==> src/rtl/sap_pkg.sv <==
// sap_pkg: shared definitions for the SAP control sequencer.
//   - opcode values OP_HLT..OP_JZ (low four opcode bits)
//   - bit positions SIG_* of each signal in the 15-bit control word
//     (a trailing _N marks an active-low signal)
//   - CTRL_IDLE, the word with every signal deasserted
//   - stage encodings ST_T0..ST_T5, ST_RESET, ST_HALT
//   - sig_on(): asserts one signal in a control word, whatever its polarity
package sap_pkg;

  localparam logic [3:0] OP_HLT = 4'd0;
  localparam logic [3:0] OP_NOP = 4'd1;
  localparam logic [3:0] OP_ADD = 4'd2;
  localparam logic [3:0] OP_SUB = 4'd3;
  localparam logic [3:0] OP_LDA = 4'd4;
  localparam logic [3:0] OP_OUT = 4'd5;
  localparam logic [3:0] OP_STA = 4'd6;
  localparam logic [3:0] OP_JMP = 4'd7;
  localparam logic [3:0] OP_JC  = 4'd8;
  localparam logic [3:0] OP_JZ  = 4'd9;

  localparam logic [3:0] SIG_C_P    = 4'd14;
  localparam logic [3:0] SIG_E_P    = 4'd13;
  localparam logic [3:0] SIG_L_P    = 4'd12;
  localparam logic [3:0] SIG_L_MA_N = 4'd11;
  localparam logic [3:0] SIG_L_MD_N = 4'd10;
  localparam logic [3:0] SIG_CE_N   = 4'd9;
  localparam logic [3:0] SIG_L_R_N  = 4'd8;
  localparam logic [3:0] SIG_L_I_N  = 4'd7;
  localparam logic [3:0] SIG_E_I_N  = 4'd6;
  localparam logic [3:0] SIG_L_A_N  = 4'd5;
  localparam logic [3:0] SIG_E_A    = 4'd4;
  localparam logic [3:0] SIG_S_U    = 4'd3;
  localparam logic [3:0] SIG_E_U    = 4'd2;
  localparam logic [3:0] SIG_L_B_N  = 4'd1;
  localparam logic [3:0] SIG_L_O_N  = 4'd0;

  // Active-low signals sit at 1, active-high signals at 0.
  localparam logic [14:0] CTRL_IDLE = 15'h0FE3;

  typedef enum logic [2:0] {
    ST_T0    = 3'd0,
    ST_T1    = 3'd1,
    ST_T2    = 3'd2,
    ST_T3    = 3'd3,
    ST_T4    = 3'd4,
    ST_T5    = 3'd5,
    ST_RESET = 3'd6,
    ST_HALT  = 3'd7
  } stage_t;

  // Asserting a signal means driving it to the opposite of its idle level.
  function automatic logic [14:0] sig_on(input logic [14:0] w, input logic [3:0] idx);
    logic [14:0] r;
    r      = w;
    r[idx] = ~CTRL_IDLE[idx];
    return r;
  endfunction

endpackage

==> src/rtl/sap_microcode_rom.sv <==
// sap_microcode_rom: combinational microcode table.
// Ports:
//   stage      in   current micro-stage
//   opcode     in   IR opcode (OPCODE_W bits; any bit above [3:0] set = illegal)
//   flag_c     in   carry flag, selects the JC jump word in T3
//   flag_z     in   zero flag, selects the JZ jump word in T3
//   ctrl       out  control word for this stage (CTRL_IDLE outside T0-T5)
//   last_stage out  this stage completes the instruction
//   is_halt    out  T3 of HLT
//   is_illegal out  T3 of an illegal opcode
module sap_microcode_rom
  import sap_pkg::*;
#(
  parameter int OPCODE_W = 4
) (
  input  stage_t              stage,
  input  logic [OPCODE_W-1:0] opcode,
  input  logic                flag_c,
  input  logic                flag_z,
  output logic [14:0]         ctrl,
  output logic                last_stage,
  output logic                is_halt,
  output logic                is_illegal
);

  logic [OPCODE_W-1:0] op_hi;
  logic [3:0]          op_eff;
  logic [14:0]         jmp_word;
  logic [14:0]         mar_from_ir;

  // Illegal upper bits fold onto 4'hF, which falls into the illegal default.
  assign op_hi       = opcode >> 4;
  assign op_eff      = (|op_hi) ? 4'hF : opcode[3:0];
  assign jmp_word    = sig_on(sig_on(CTRL_IDLE, SIG_E_I_N), SIG_L_P);
  assign mar_from_ir = sig_on(sig_on(CTRL_IDLE, SIG_E_I_N), SIG_L_MA_N);

  always_comb begin
    ctrl       = CTRL_IDLE;
    last_stage = 1'b0;
    is_halt    = 1'b0;
    is_illegal = 1'b0;
    case (stage)
      ST_T0: ctrl = sig_on(sig_on(CTRL_IDLE, SIG_E_P), SIG_L_MA_N);
      ST_T1: ctrl = sig_on(CTRL_IDLE, SIG_C_P);
      ST_T2: ctrl = sig_on(sig_on(CTRL_IDLE, SIG_CE_N), SIG_L_I_N);
      ST_T3: begin
        last_stage = 1'b1;
        case (op_eff)
          OP_HLT: is_halt = 1'b1;
          OP_NOP: ctrl = CTRL_IDLE;
          OP_ADD, OP_SUB, OP_LDA, OP_STA: begin
            ctrl       = mar_from_ir;
            last_stage = 1'b0;
          end
          OP_OUT: ctrl = sig_on(sig_on(CTRL_IDLE, SIG_E_A), SIG_L_O_N);
          OP_JMP: ctrl = jmp_word;
          OP_JC:  ctrl = flag_c ? jmp_word : CTRL_IDLE;
          OP_JZ:  ctrl = flag_z ? jmp_word : CTRL_IDLE;
          default: is_illegal = 1'b1;
        endcase
      end
      ST_T4: begin
        // Opcodes that never reach T4 end the instruction here if the
        // opcode changes mid-flight, so the sequencer cannot get stuck.
        last_stage = 1'b1;
        case (op_eff)
          OP_ADD, OP_SUB: begin
            ctrl       = sig_on(sig_on(CTRL_IDLE, SIG_CE_N), SIG_L_B_N);
            last_stage = 1'b0;
          end
          OP_LDA: ctrl = sig_on(sig_on(CTRL_IDLE, SIG_CE_N), SIG_L_A_N);
          OP_STA: begin
            ctrl       = sig_on(sig_on(CTRL_IDLE, SIG_E_A), SIG_L_MD_N);
            last_stage = 1'b0;
          end
          default: ctrl = CTRL_IDLE;
        endcase
      end
      ST_T5: begin
        last_stage = 1'b1;
        case (op_eff)
          OP_ADD: ctrl = sig_on(sig_on(CTRL_IDLE, SIG_E_U), SIG_L_A_N);
          OP_SUB: ctrl = sig_on(sig_on(sig_on(CTRL_IDLE, SIG_E_U), SIG_L_A_N), SIG_S_U);
          OP_STA: ctrl = sig_on(CTRL_IDLE, SIG_L_R_N);
          default: ctrl = CTRL_IDLE;
        endcase
      end
      default: ctrl = CTRL_IDLE;
    endcase
  end

endmodule

==> src/rtl/sap_control_sequencer.sv <==
// sap_control_sequencer: SAP fetch/execute stage sequencer.
// Ports:
//   clk, rst_n   clock (rising edge) and synchronous active-low reset
//   opcode       IR opcode, valid from T3 onward
//   flag_c/z     adder flags for JC/JZ
//   step_mode    1 = advance only on a step strobe
//   step         one-cycle advance strobe
//   resume       leave HALT (not subject to step gating)
//   ctrl         15-bit bus control word, idle whenever the stage does not advance
//   stage        0-5 = T0-T5, 6 = RESET, 7 = HALT (FSM state, exposed for debug)
//   halted       1 in HALT
//   illegal      1 during T3 of an illegal opcode
//   instr_count  retired instructions, wraps silently
// Handshake: ctrl is meaningful only in a cycle where advance is high; the
// stage register moves on the same rising edge that consumes that word.
module sap_control_sequencer
  import sap_pkg::*;
#(
  parameter int OPCODE_W     = 4,
  parameter int COUNT_W      = 16,
  parameter int STEP_EN      = 1,
  parameter int ILLEGAL_HALT = 0
) (
  input  logic                clk,
  input  logic                rst_n,
  input  logic [OPCODE_W-1:0] opcode,
  input  logic                flag_c,
  input  logic                flag_z,
  input  logic                step_mode,
  input  logic                step,
  input  logic                resume,
  output logic [14:0]         ctrl,
  output logic [2:0]          stage,
  output logic                halted,
  output logic                illegal,
  output logic [COUNT_W-1:0]  instr_count
);

  stage_t             stage_q;
  stage_t             stage_d;
  logic [COUNT_W-1:0] count_q;
  logic               retire;
  logic               advance;
  logic [14:0]        rom_ctrl;
  logic               rom_last;
  logic               rom_halt;
  logic               rom_illegal;

  assign advance = !((STEP_EN != 0) && step_mode) || step;

  sap_microcode_rom #(
    .OPCODE_W (OPCODE_W)
  ) u_rom (
    .stage      (stage_q),
    .opcode     (opcode),
    .flag_c     (flag_c),
    .flag_z     (flag_z),
    .ctrl       (rom_ctrl),
    .last_stage (rom_last),
    .is_halt    (rom_halt),
    .is_illegal (rom_illegal)
  );

  // An instruction retires on the edge that leaves its last stage, including
  // HLT and an illegal opcode that halts.
  always_comb begin
    stage_d = stage_q;
    retire  = 1'b0;
    case (stage_q)
      ST_RESET: if (advance) stage_d = ST_T0;
      ST_HALT:  if (resume) stage_d = ST_T0;
      default: begin
        if (advance) begin
          if (rom_last) begin
            retire  = 1'b1;
            stage_d = (rom_halt || ((ILLEGAL_HALT != 0) && rom_illegal)) ? ST_HALT : ST_T0;
          end else begin
            stage_d = stage_t'(stage_q + 3'd1);
          end
        end
      end
    endcase
  end

  always_ff @(posedge clk) begin
    if (!rst_n) begin
      stage_q <= ST_RESET;
      count_q <= '0;
    end else begin
      stage_q <= stage_d;
      if (retire) count_q <= count_q + {{(COUNT_W-1){1'b0}}, 1'b1};
    end
  end

  // The ROM already yields CTRL_IDLE in RESET and HALT.
  assign ctrl        = advance ? rom_ctrl : CTRL_IDLE;
  assign stage       = stage_q;
  assign halted      = (stage_q == ST_HALT);
  assign illegal     = rom_illegal;
  assign instr_count = count_q;

endmodule

==> config.mk <==
export PLATFORM = asap7
export DESIGN_NAME = sap_control_sequencer
export DESIGN_NICKNAME = d
export VERILOG_FILES = /design/src/rtl/sap_pkg.sv /design/src/rtl/sap_microcode_rom.sv /design/src/rtl/sap_control_sequencer.sv
export SDC_FILE = /design/constraint.sdc
export NUM_CORES = 1
export LEC_CHECK = 0
export ABC_AREA = 0
export BUFFER_PORTS_ARGS = -buffer_cell BUFx4_ASAP7_75t_R
export CORE_UTILIZATION = 23
export CORNER = TC
export DETAILED_ROUTE_END_ITERATION = 12
export GPL_TIMING_DRIVEN = 0
export PLACE_DENSITY = 0.43
export SLEW_MARGIN = 20
export SYNTH_ARGS = -nofsm -noshare
export SYNTH_HDL_FRONTEND = slang
export SYNTH_SLANG_ARGS = --single-unit
==> constraint.sdc <==
# times in ps, capacitances in fF
create_clock -name clk -period 320 [get_ports clk]
set_clock_uncertainty 20 [all_clocks]
set_input_delay 48 -clock clk [delete_from_list [all_inputs] [get_ports clk]]
set_output_delay 48 -clock clk [all_outputs]
set_load 0.5 [all_outputs]
==> asap7_excerpts/config.mk <==
# Some lines of asap7/config.mk
# A value set with ?= is a default, which the design's own settings replace.
export DONT_USE_CELLS          = *x1p*_ASAP7* *xp*_ASAP7*
export DONT_USE_CELLS          += SDF* ICG*
export IO_PLACER_H             ?= M4
export IO_PLACER_V             ?= M5
export MIN_ROUTING_LAYER       ?= M2
export MIN_CLK_ROUTING_LAYER   ?= M4
export MAX_ROUTING_LAYER       ?= M7
==> asap7_excerpts/tech.lef <==
# Some lines of asap7/lef/asap7_tech_1x_201209.lef
LAYER M2
  TYPE ROUTING ;
  DIRECTION HORIZONTAL ;
  WIDTH 0.018 ;
  PITCH 0.045 0.036 ;
END M2
LAYER M3
  TYPE ROUTING ;
  DIRECTION VERTICAL ;
  PITCH 0.036 ;
  WIDTH 0.018 ;
END M3
LAYER M4
  TYPE ROUTING ;
  DIRECTION HORIZONTAL ;
  PITCH 0.048 ;
  WIDTH 0.024 ;
END M4
LAYER M5
  TYPE ROUTING ;
  DIRECTION VERTICAL ;
  PITCH 0.048 ;
  WIDTH 0.024 ;
END M5
LAYER M6
  TYPE ROUTING ;
  DIRECTION HORIZONTAL ;
  PITCH 0.064 ;
  WIDTH 0.032 ;
END M6
LAYER M7
  TYPE ROUTING ;
  DIRECTION VERTICAL ;
  PITCH 0.064 ;
  WIDTH 0.032 ;
  TYPE ROUTING ;
  DIRECTION VERTICAL ;
END M7
# Some lines of asap7/lef/asap7sc7p5t_28_R_1x_220121a.lef
SITE asap7sc7p5t
  CLASS CORE ;
  SIZE 0.054 BY 0.270 ;
END asap7sc7p5t
==> asap7_excerpts/setRC.tcl <==
# Some lines of asap7/setRC.tcl
# kohm/um and fF/um, for estimates until the routed wires are extracted.
set_layer_rc -layer M2 -resistance 4.62311E-02 -capacitance 1.84542E-01
set_layer_rc -layer M3 -resistance 3.63251E-02 -capacitance 1.53955E-01
set_layer_rc -layer M4 -resistance 2.03083E-02 -capacitance 1.89434E-01
set_layer_rc -layer M5 -resistance 1.93005E-02 -capacitance 1.71593E-01
set_layer_rc -layer M6 -resistance 1.18619E-02 -capacitance 1.76146E-01
set_layer_rc -layer M7 -resistance 1.25311E-02 -capacitance 1.47030E-01
set_wire_rc -signal -resistance 3.23151E-02 -capacitance 1.73323E-01
set_wire_rc -clock -resistance 5.13971E-02 -capacitance 1.44549E-01
==> asap7_excerpts/cells.lib <==
/* An excerpt, not the whole library; the values are those that the flow read. It holds, for a
   selection of cell families, the type with the most total area after synthesis (run 1). Some cells
   of the worst setup path after synthesis (run 1) are included. Some of that path's arcs have their
   delay table, in full. Of an arc's conditions, only those that set its delay on the path are kept.
   All files have the units and conditions of the first. Everything else is left out. */
/* asap7/lib/NLDM/asap7sc7p5t_AO_RVT_TT_nldm_211120.lib.gz */
library (asap7sc7p5t_AO_RVT_TT_nldm_211120) {
  delay_model : table_lookup;
  capacitive_load_unit (1,ff);
  leakage_power_unit : "1pW";
  time_unit : "1ps";
  voltage_unit : "1V";
  nom_temperature : 25;
  nom_voltage : 0.7;
  operating_conditions (PVT_0P7V_25C) {
    process : 1;
    temperature : 25;
    voltage : 0.7;
  }
  cell (AO21x1_ASAP7_75t_R) {
    area : 0.08748;
    leakage_power () {
      value : 121.333;
    }
    pin (Y) {
      direction : output;
      function : "(A1 * A2) + (B)";
    }
    pin (A1) {
      direction : input;
      capacitance : 0.556025;
      rise_capacitance : 0.556025;
      fall_capacitance : 0.547479;
    }
    pin (A2) {
      direction : input;
      capacitance : 0.57002;
      rise_capacitance : 0.57002;
      fall_capacitance : 0.56961;
    }
    pin (B) {
      direction : input;
      capacitance : 0.570737;
      rise_capacitance : 0.56451;
      fall_capacitance : 0.570737;
    }
  }
}
/* asap7/lib/NLDM/asap7sc7p5t_INVBUF_RVT_TT_nldm_220122.lib.gz */
library (asap7sc7p5t_INVBUF_RVT_TT_nldm_211120) {
  lu_table_template (delay_template_7x7_x1) {
    variable_1 : input_net_transition;
    variable_2 : total_output_net_capacitance;
  }
  cell (BUFx4f_ASAP7_75t_R) {
    area : 0.11664;
    pin (Y) {
      direction : output;
      function : "A";
      timing () {
        related_pin : "A";
        timing_sense : positive_unate;
        timing_type : combinational;
        cell_fall (delay_template_7x7_x1) {
          index_1 ("5, 10, 20, 40, 80, 160, 320");
          index_2 ("2.88, 5.76, 11.52, 23.04, 46.08, 92.16, 184.32");
          values ( \
            "17.5583, 20.5875, 25.786, 35.4786, 54.4053, 92.0389, 167.31", \
            "19.3682, 22.2991, 27.5197, 37.2111, 56.1482, 93.8248, 169.025", \
            "22.941, 25.9408, 31.1485, 40.7929, 59.7147, 97.3682, 172.606", \
            "29.1482, 32.2832, 37.5894, 47.3104, 66.2207, 103.872, 179.093", \
            "37.6572, 41.0096, 46.4767, 56.3074, 75.2479, 112.885, 188.077", \
            "49.3272, 53.0293, 58.8719, 68.9032, 87.8997, 125.603, 200.791", \
            "65.1714, 69.4228, 75.8664, 86.4103, 105.288, 142.726, 217.684" \
          );
        }
      }
    }
    pin (A) {
      direction : input;
      capacitance : 1.00419;
      rise_capacitance : 1.00419;
      fall_capacitance : 1.00375;
    }
  }
  cell (INVx1_ASAP7_75t_R) {
    area : 0.04374;
    leakage_power () {
      value : 51.1588;
    }
    pin (Y) {
      direction : output;
      function : "!A";
    }
    pin (A) {
      direction : input;
      capacitance : 0.619928;
      rise_capacitance : 0.619928;
      fall_capacitance : 0.619647;
    }
  }
}
/* asap7/lib/NLDM/asap7sc7p5t_OA_RVT_TT_nldm_211120.lib.gz */
library (asap7sc7p5t_OA_RVT_TT_nldm_211120) {
  lu_table_template (delay_template_7x7_x1) {
    variable_1 : input_net_transition;
    variable_2 : total_output_net_capacitance;
  }
  cell (OA33x2_ASAP7_75t_R) {
    area : 0.1458;
    pin (Y) {
      direction : output;
      function : "(A1 * B1) + (A1 * B2) + (A1 * B3) + (A2 * B1) + (A2 * B2) + (A2 * B3) + (A3 * B1) + (A3 * B2) + (A3 * B3)";
      timing () {
        related_pin : "B2";
        timing_sense : positive_unate;
        timing_type : combinational;
        when : "(A1 * !A2 * !A3 * !B1 * !B3)";
        cell_fall (delay_template_7x7_x1) {
          index_1 ("5, 10, 20, 40, 80, 160, 320");
          index_2 ("1.44, 2.88, 5.76, 11.52, 23.04, 46.08, 92.16");
          values ( \
            "36.808, 41.5013, 48.7715, 60.5037, 80.86, 118.962, 193.943", \
            "37.9484, 42.6381, 49.9088, 61.647, 82.0202, 120.107, 195.088", \
            "40.1058, 44.7871, 52.0517, 63.8024, 84.1693, 122.267, 197.24", \
            "44.9829, 49.7195, 56.9656, 68.6982, 89.1784, 127.181, 202.162", \
            "53.5142, 58.3378, 65.7589, 77.7161, 98.1569, 136.323, 211.282", \
            "66.3128, 71.4273, 79.1707, 91.4555, 112.246, 150.641, 225.691", \
            "85.0831, 90.6492, 99.0243, 111.923, 133.152, 171.771, 247.014" \
          );
        }
      }
    }
    pin (A1) {
      direction : input;
      capacitance : 0.515753;
      rise_capacitance : 0.514662;
      fall_capacitance : 0.515753;
    }
    pin (A2) {
      direction : input;
      capacitance : 0.48583;
      rise_capacitance : 0.485662;
      fall_capacitance : 0.48583;
    }
    pin (A3) {
      direction : input;
      capacitance : 0.550441;
      rise_capacitance : 0.550441;
      fall_capacitance : 0.542325;
    }
    pin (B1) {
      direction : input;
      capacitance : 0.548862;
      rise_capacitance : 0.542204;
      fall_capacitance : 0.548862;
    }
    pin (B2) {
      direction : input;
      capacitance : 0.529477;
      rise_capacitance : 0.523127;
      fall_capacitance : 0.529477;
    }
    pin (B3) {
      direction : input;
      capacitance : 0.585068;
      rise_capacitance : 0.585068;
      fall_capacitance : 0.585057;
    }
  }
  cell (OAI21x1_ASAP7_75t_R) {
    area : 0.11664;
    leakage_power () {
      value : 140.085;
    }
    pin (Y) {
      direction : output;
      function : "(!A1 * !A2) + (!B)";
    }
    pin (A1) {
      direction : input;
      capacitance : 1.1124;
      rise_capacitance : 1.1124;
      fall_capacitance : 1.09705;
    }
    pin (A2) {
      direction : input;
      capacitance : 0.952497;
      rise_capacitance : 0.952497;
      fall_capacitance : 0.952422;
    }
    pin (B) {
      direction : input;
      capacitance : 1.25069;
      rise_capacitance : 1.24855;
      fall_capacitance : 1.25069;
    }
  }
}
/* asap7/lib/NLDM/asap7sc7p5t_SEQ_RVT_TT_nldm_220123.lib */
library (asap7sc7p5t_SEQ_RVT_TT_nldm_220123) {
  cell (DFFHQNx1_ASAP7_75t_R) {
    area : 0.2916;
    leakage_power () {
      value : 229.737;
    }
    pin (QN) {
      direction : output;
      function : "IQN";
    }
    pin (CLK) {
      direction : input;
      capacitance : 0.474736;
      rise_capacitance : 0.474467;
      fall_capacitance : 0.474736;
    }
    pin (D) {
      direction : input;
      capacitance : 0.558822;
      rise_capacitance : 0.558822;
      fall_capacitance : 0.555706;
    }
    ff (IQN,IQNN) {
      clocked_on : "CLK";
      next_state : "!D";
    }
  }
}
Word level (Yosys, flattened, before mapping)
Index checks and enable logic that the tools add are counted.

storage, ports and cells
  logic and storage cells = 56
  input port bits = 11
  register bits after elaboration = 19

operators by class
  equal/unequal tests = 18
  reductions and logical operators = 11
  $add $sub $neg = 2
  muxes and demuxes = 23

operators by type and width
  kind                     count
  $pmux W15 S6             1
  $pmux W15 S5             1
  $pmux W11 S3             1
  $pmux W9 S3              1
  $mux W13                 2
  $add A16 B1 Y16 const B  1
  $eq A4 B3 Y1 const B     4
  $mux W15                 1
  $mux W3                  5
  $eq A3 B3 Y1 const B     4
  $reduce_or A10 Y1        1
  $mux W1                  9
  $eq A4 B2 Y1 const B     2
  $eq A4 B4 Y1 const B     2
  $eq A3 B2 Y1 const B     2
  $pmux W3 S2              1
  $eq A4 B1 Y1 const B     1
  $logic_not A4 Y1         1
  $ne A2 B2 Y1 const B     2
  $reduce_or A2 Y1         2
  $reduce_or A4 Y1         1
  $add A3 B1 Y3 const B    1
  $eq A3 B1 Y1 const B     1
  $logic_not A3 Y1         1
  6 further kinds          6

Longest topological paths before layout
Gate-level depths: netlist (run 1).

  depth in word-level cells = 7
  mapped depth = 8
  mapped depth without buffers = 6

By module
Synthesis (run 1) repeated with hierarchy kept, for this count alone.

second synthesis, totals
  cell total of the unflattened synthesis = 207
  area, all modules = 22.876 µm²

modules (own cells, without submodules)
  module                 area an instance (µm²)  cells an instance  times used
  sap_control_sequencer  18.094                  156                1
  sap_microcode_rom      4.782                   51                 1

Least setup slack after synthesis (run 1)
OpenSTA, ideal clock, no wires.

  path kind = register -> register
  start point = register stage_q[1] (netlist: stage[1])
  end point = register count_q[10] (netlist: instr_count[10])
  setup slack = 2.1 ps
  arrival time = 276.7 ps
  path buffers = 2
  setup time = 21.2 ps
  required time = 278.8 ps
  stages on the path, launching flop included = 9
  period minus slack after synthesis = 317.9 ps
  path through = DFFHQNx1 BUFx4f NAND2x1 OR2x2 OA33x2 AND2x4 BUFx4f OR5x1 OAI21x1

on the way
  cells in the longest elaborated chain, start to end = 5
  elaborated cells on any way between the ends = 10
  those cells by class = 5 x eq/ne; 4 x mux; 1 x reduce/logical

RTL lines
  item                                                 RTL line                     RTL
  from (decl)                                          sap_control_sequencer.sv:39  stage_t stage_q;
  from (signal assigned)                               sap_control_sequencer.sv:90  stage_q <= stage_d;
  $eq A3 B3 Y1 / $eq A3 B2 Y1 (equally long branches)  sap_microcode_rom.sv:42      case (stage)
  $pmux W1 S3                                          sap_microcode_rom.sv:42
  $mux W1                                              sap_control_sequencer.sv:74  if (rom_last) begin
  $mux W1                                              sap_control_sequencer.sv:73  if (advance) begin
  $mux W1 *                                            sap_control_sequencer.sv:69  case (stage_q)
  to (signal assigned)                                 sap_control_sequencer.sv:91  if (retire) count_q <= count_q + {{(COUNT_W-1){1'b0}}, 1'b1};
  to (decl)                                            sap_control_sequencer.sv:41  logic [COUNT_W-1:0] count_q;

Mark *: on every way between the ends. The rest lies on a longest branch, timed or not.
A chain may end at the register's enable or synchronous reset.

Worst setup path after layout (run 1)
  start point = register stage_q[0] (netlist: stage[0])
  end point = output ctrl[4]

on the way
  cells in the longest elaborated chain, start to end = 3
  elaborated cells on any way between the ends = 8
  those cells by class = 5 x eq/ne; 2 x mux; 1 x reduce/logical

RTL lines
  item                                        RTL line                     RTL
  $eq A3 B3 Y1, or another cell as far along  sap_microcode_rom.sv:42
  $pmux W15 S6 *                              sap_microcode_rom.sv:42
  $mux W15 *                                  sap_control_sequencer.sv:96  assign ctrl = advance ? rom_ctrl : CTRL_IDLE;
  to (decl)                                   sap_control_sequencer.sv:32  output logic [14:0] ctrl,

Marks and branches as above.

Use of the excerpt's cells after synthesis (run 1)
cells by type
  library cell      count  total area (µm²)
  DFFHQNx1          19     5.540
  AO21x1            14     1.225
  INVx1             25     1.094
  OAI21x1           9      1.050
  BUFx4f            3      0.350
  OA33x2            1      0.146
  other types (24)  107    10.862
  all cells         178    20.266

Slew, load and delay along the worst setup path after synthesis (run 1)
OpenSTA, ideal clock, no wires.

start of the path
  path kind = register -> register
  launch clock arrival = 0.0 ps

arcs
  library cell  pins       transitions   input slew (ps)  load (fF)  cell delay (ps)  output arrival (ps)
  DFFHQNx1      CLK to QN  rise to rise  0.0              1.00       47.1             47.1
  BUFx4f        A to Y     rise to rise  20.6             6.66       25.8             72.9
  NAND2x1       A to Y     rise to fall  18.8             3.17       18.1             91.0
  OR2x2         B to Y     fall to fall  24.7             1.05       27.8             118.8
  OA33x2        B2 to Y    fall to fall  10.4             4.17       46.0             164.8
  AND2x4        B to Y     fall to fall  26.5             3.28       26.1             190.9
  BUFx4f        A to Y     fall to fall  11.5             8.43       25.3             216.2
  OR5x1         D to Y     fall to fall  18.7             1.25       50.9             267.1
  OAI21x1       B to Y     fall to rise  20.2             0.56       9.6              276.7

end of the path
  arrival time = 276.7 ps
  required time = 278.8 ps
  setup slack = 2.1 ps

==> flow_metrics.tcl, run 1 <==
set metrics [dict create \
    start_util_pct 23.63 \
    port_buffers 42 \
    clk_path_buf_depth 2 \
    avgSynthCellArea_sq_um 0.1139 \
    route.detailed.wl_per_inst_microns 1.562 \
    grt_setup_unrepaired "yes" \
    die_area_sq_um 129.6 \
    path_clk_slew_ps 33 \
    peakVddDrop_mv 1.440 \
    yosysSeqAreaShare_pct 27.34 \
    ys_seq_elements 19 \
    maxCapViolCount 0 \
    fill_cells 469 \
    fin_crit_sh_pct 103.9 \
    yosys_warnings 1 \
    reg2reg_slack_ps -3 \
    diodes 0 \
    row_count 34 \
    critPathRequiredTime_ps 252 \
    postPlaceCellArea_sq_um 26.54 \
    grtUsageTotal_pct 4.872 \
    fin_tns_setup_ps -35.71 \
    multiInputGateArea_sq_um 12.82 \
    ant_nets 0 \
    io_pins 47 \
    cts_tree "built" \
    drc 0 \
    status "finished, violations left" \
    p_leak_uw 0.03396 \
    netlist_area_sq_um 20.27 \
    cp_max_fo 5 \
    mappedNetlistNets 189 \
    clock.fmax_mhz 3009 \
    grt_pass1_vias 1778 \
    drv_slew 0 \
    die_w_microns 11.39 \
    grt_first_pass_wirelength_microns 809 \
    drt-vias-per-instance 5.625 \
    final_area_sq_um 30.08 \
    hold_viol_final 0 \
    h-tree-depth 1 \
    drive_gt1_share_pct 51.81 \
    worst-endpoint-arrival_ps 264 \
    r2r-start "stage[0]" \
    r2r_end "instr_count[10]" \
    fin_nets 261 \
    slew_headroom_pct 82.32 \
    overflow 0 \
    worstSetupPathType "flip-flop to output pin" \
    startpoint_type "flip-flop" \
    min_from "rst_n" \
    detail_route.first_pass.iterations 3 \
    ys_top_cells_by_area "DFFHQNx1 (27%), AO21x1 (6.0%), INVx1 (5.4%)" \
    routed-via-count 1783 \
    synth.distinct_cells 30 \
    die_height_microns 11.39 \
    area_delta_synth_final_pct 48.42 \
    final_cells 317 \
    min_to "stage[1]" \
    yosysTopAreaCellShare_pct 27.34 \
    p_total_uw 206.0 \
    fin_ws_ps -12.35 \
    finalSetupViolCount 6 \
    numCtsBuffers 3 \
    root_buffer "BUFx2" \
    regArea_sq_um 5.540 \
    drt-initial-drc-count 20 \
    pwr_density_cell_nw_per_um2 6850 \
    grt_max_degree 11 \
    core_area_sq_um 85.76 \
    critPathCaptureType "output pin" \
    synth_top_cell_by_area "DFFHQNx1" \
    final_common_cell "BUFx4" \
    dp.cells 288 \
    min_path_cells 3 \
    hpwlAfterDp_microns 374.3 \
    insertion_delay_ps 46 \
    place_congestion 0.5149 \
    violations "negative setup slack" \
    period_minus_slack_ps 332.3 \
    final_cell_mix "BUFx4 (34), INVx1 (24), BUFx3 (23)" \
    hold_path.class "primary input to flip-flop" \
    max_slew.worst_pin.slew_ps 56.56 \
    wl_microns 495 \
    cts_sinks 19 \
    ff2ff_path_depth 9 \
    synth_cells 178 \
]
## synthesized netlist by cell type
master	instances
INVx1	25
DFFHQNx1	19
AO21x1	14
NOR2x1	11
AND3x1	10
OR3x1	10
AND2x2	9
OAI21x1	9
OR2x2	8
OR4x1	8
NAND2x1	6
OA211x2	6
OA21x2	6
OR5x1	5
BUFx2	4
BUFx3	4
XNOR2x2	4
AOI211x1	3
BUFx4f	3
AND2x4	2
INVx2	2
NOR3x1	2
AND4x1	1
AO21x2	1
AO22x1	1
AO32x1	1
OA22x2	1
OA33x2	1
OR4x2	1
XNOR2x1	1
## kinds of logic after synthesis
group                     after synthesis  synth area share [%]
DFF                                    19                 27.34
xor gates and xnor gates                5                 4.029
buffers and inverters                  38                 10.86
AOI/OAI and AO/OA                      43                 23.45
and+or+nand+nor                        73                 34.32
## worst max-delay path: stages (launching register included)
cell and delay [ps]:
DFFHQNx1 62, BUFx6f 26, OR2x6 28, NOR2x2 13, NAND2x2 12, OR4x1 39, NAND2x1 18, BUFx4f 18
## registers in the layout, indices dropped and copies added (netlist names)
register / cells
stage: 3
instr_count: 16
## area by class of cell
class	count	share of cell area (%)
multi-input cells	121	42.61
repair buffers	67	22.54
flip-flops and latches	19	18.42
well taps	68	6.592
plain buffers	11	4.508
inverters	27	4.363
clock buffers	4	0.9695
## stage by stage
step                      util, %  hold slack, ps  setup WS, ps
final                       35.07           14.56        -12.35
after global routing        35.07           14.40        -21.49
after CTS                   33.87           14.07        -14.28
after detailed placement    30.94           42.89        -27.78
after global placement      30.94           42.13        -28.46
after floorplan                 -           39.10         2.117
## per-layer routing
layer  up-vias  GRT usage [%]  routed length [microns]
M1         752              -                        -
M4          23          2.363                       42
M6           0              0                        0
M7           -              0                        0
M3          67          8.844                      208
M5           0          1.656                       21
M2         941          11.05                      223
## power breakdown
part | total [uW] | internal [uW] | switching, uW
registers | 76.9 | 74.5 | 2.39
logic | 94.4 | 54.0 | 40.3
clock network | 34.7 | 12.8 | 22.0
total | 206 | 141 | 64.7
## how the worst max path moves through the flow
stage	start	end
finish	stage[0]	ctrl[4]
floorplan	stage[1]	instr_count[10]
CTS	stage[0]	ctrl[4]
global route	stage[0]	ctrl[4]
detailed placement	opcode[3]	instr_count[10]
global placement	opcode[3]	instr_count[10]
## what timing repair did
item,CTS,global route
endpoints found under the setup margin,14,13
resized for setup,22,13
hold buffers,0,0
pin swaps,10,10
setup buffers,16,8
gates cloned,1,0
No activity file was read; power rests on OpenSTA's default activity.
==> inputs of run 2 (changes only) <==
--- a/config.mk
+++ b/config.mk
@@ -7,11 +7,11 @@
 export LEC_CHECK = 0
 export ABC_AREA = 0
 export BUFFER_PORTS_ARGS = -buffer_cell BUFx4_ASAP7_75t_R
-export CORE_UTILIZATION = 23
+export CORE_UTILIZATION = 47
 export CORNER = TC
 export DETAILED_ROUTE_END_ITERATION = 12
 export GPL_TIMING_DRIVEN = 0
-export PLACE_DENSITY = 0.43
+export PLACE_DENSITY = 0.75
 export SLEW_MARGIN = 20
 export SYNTH_ARGS = -nofsm -noshare
 export SYNTH_HDL_FRONTEND = slang
==> flow_metrics.tcl, run 2 (synthesized netlist as in run 1, its figures left out) <==
set metrics [dict create \
    die_height_microns 8.566 \
    pwr_density_cell_nw_per_um2 6853 \
    fin_ws_ps -14.32 \
    peakVddDrop_mv 1.486 \
    status "finished, violations left" \
    final_cells 289 \
    h-tree-depth 1 \
    grt_first_pass_wirelength_microns 759 \
    slew_headroom_pct 82.42 \
    period_minus_slack_ps 334.3 \
    drt-vias-per-instance 6.242 \
    critPathCaptureType "output pin" \
    postPlaceCellArea_sq_um 25.95 \
    insertion_delay_ps 47 \
    final_area_sq_um 28.36 \
    hpwlAfterDp_microns 342.5 \
    start_util_pct 47.86 \
    crit_buf_inv 4 \
    critPathMaxStageDelay_ps 64 \
    io_pins 47 \
    grt_max_degree 12 \
    min_path_cells 3 \
    worstSetupPathType "flip-flop to output pin" \
    place_congestion 0.5378 \
    startpoint_type "flip-flop" \
    cts_sinks 19 \
    drive_gt1_share_pct 49.38 \
    path_cells "BUFx6f -> OR2x6 -> NOR2x2 -> BUFx3 -> BUFx6f -> OA211x2 -> BUFx6f" \
    cpMaxStageDelayCell "DFFHQNx1" \
    core_area_sq_um 42.34 \
    routed-via-count 1804 \
    wl_microns 455 \
    numCtsBuffers 3 \
    root_buffer "BUFx2" \
    grtUsageTotal_pct 7.746 \
    clk_path_buf_depth 2 \
    cp.depth 7 \
    clock.fmax_mhz 2991 \
    worst_path_most_repeated_cell "BUFx6f" \
    detail_route.first_pass.iterations 4 \
    fin_nets 253 \
    route.detailed.wl_per_inst_microns 1.574 \
    cp_max_fo 5 \
    area_delta_synth_final_pct 39.93 \
    max_slew.worst_pin.slew_ps 56.27 \
    die_w_microns 8.566 \
    ant_nets 0 \
    worst-endpoint-arrival_ps 266 \
    drc 0 \
    overflow 0 \
    port_buffers 42 \
    grt_pass1_vias 1722 \
    hold_path.class "primary input to flip-flop" \
    whs_ps 15.40 \
    drv_slew 0 \
    finalSetupViolCount 9 \
    grt_setup_unrepaired "yes" \
    dp.cells 268 \
    path_clk_slew_ps 34 \
    fin_crit_sh_pct 104.5 \
    ff2ff_path_depth 8 \
    hold_viol_final 0 \
    diodes 0 \
    final_common_cell "BUFx4" \
    largest_reg_flops 16 \
    violations "negative setup slack" \
    maxCapViolCount 0 \
    ctsHoldBuffers 0 \
    cp_top_family "buffers and inverters" \
    drt-initial-drc-count 22 \
    p_leak_uw 0.03193 \
    fin_tns_setup_ps -70.91 \
    cts_tree "built" \
    row_count 24 \
    critPathRequiredTime_ps 252 \
    die_area_sq_um 73.38 \
    final_cell_mix "BUFx4 (35), INVx1 (24), BUFx3 (19), DFFHQNx1 (19), AO21x1 (14)" \
    place_ws_ps -27.35 \
]
[run 2: changes by cell type in the layout (fill, tap and decap cells not counted)]
cell,before,now
BUFx3,23,19
BUFx6f,8,5
AO21x1,13,14
AO21x2,2,1
BUFx12f,1,0
BUFx4,34,35
BUFx4f,8,7
NAND2x1,4,5
NAND2x2,2,1
[run 2: worst paths after layout]
check                  start               to  slack [ps]
max                 stage[0]          illegal         -14
min                    rst_n         stage[1]          15
max reg2reg         stage[0]  instr_count[10]          -7
min reg2reg  instr_count[14]  instr_count[14]          42
[run 2: worst reg2reg max path, stage delays in order, from the launching register on]
cell      delay (ps)
DFFHQNx1          64
BUFx6f            25
NAND2x1           20
OR2x2             30
OA33x2            40
AND2x4            25
BUFx4f            27
OR5x1             54
OAI21x1           10
[run 2: area by class of cell]
cell class	instances	area, sq um
inverter	27	1.312
buffer	10	1.006
sequential	19	5.540
clock buffer	4	0.2916
tap	48	1.400
fill	218	13.98
timing repair buffer	60	6.065
multi-input combinational	121	12.74
[run 2: report_power, final]
part	switching, uW	internal, uW
registers	2.13	74.5
logic	37.9	44.6
clock network	22.3	12.8
[run 2: metal layers]
layer | up-vias | global-route usage [%] | routed length (microns)
M1 | 736 | - | -
M2 | 925 | 14.32 | 155
M3 | 125 | 16.46 | 227
M4 | 18 | 3.895 | 57
M5 | 0 | 2.816 | 15
M6 | 0 | 0 | 0
M7 | - | 0 | 0
[run 2: timing repair]
action,in CTS,in global routing
endpoints found under the setup margin,13,13
resized for setup,16,8
pin swaps,9,5
gates cloned,1,0
setup buffers,14,3
[run 2: stage by stage]
step | util [%] | total power, uW
finish | 66.98 | 194.3
detailed placement | 61.29 | 147.7
floorplan | - | 130.3
global route | 66.98 | 199.7
CTS | 65.94 | 192.5
global placement | 61.29 | 147.1
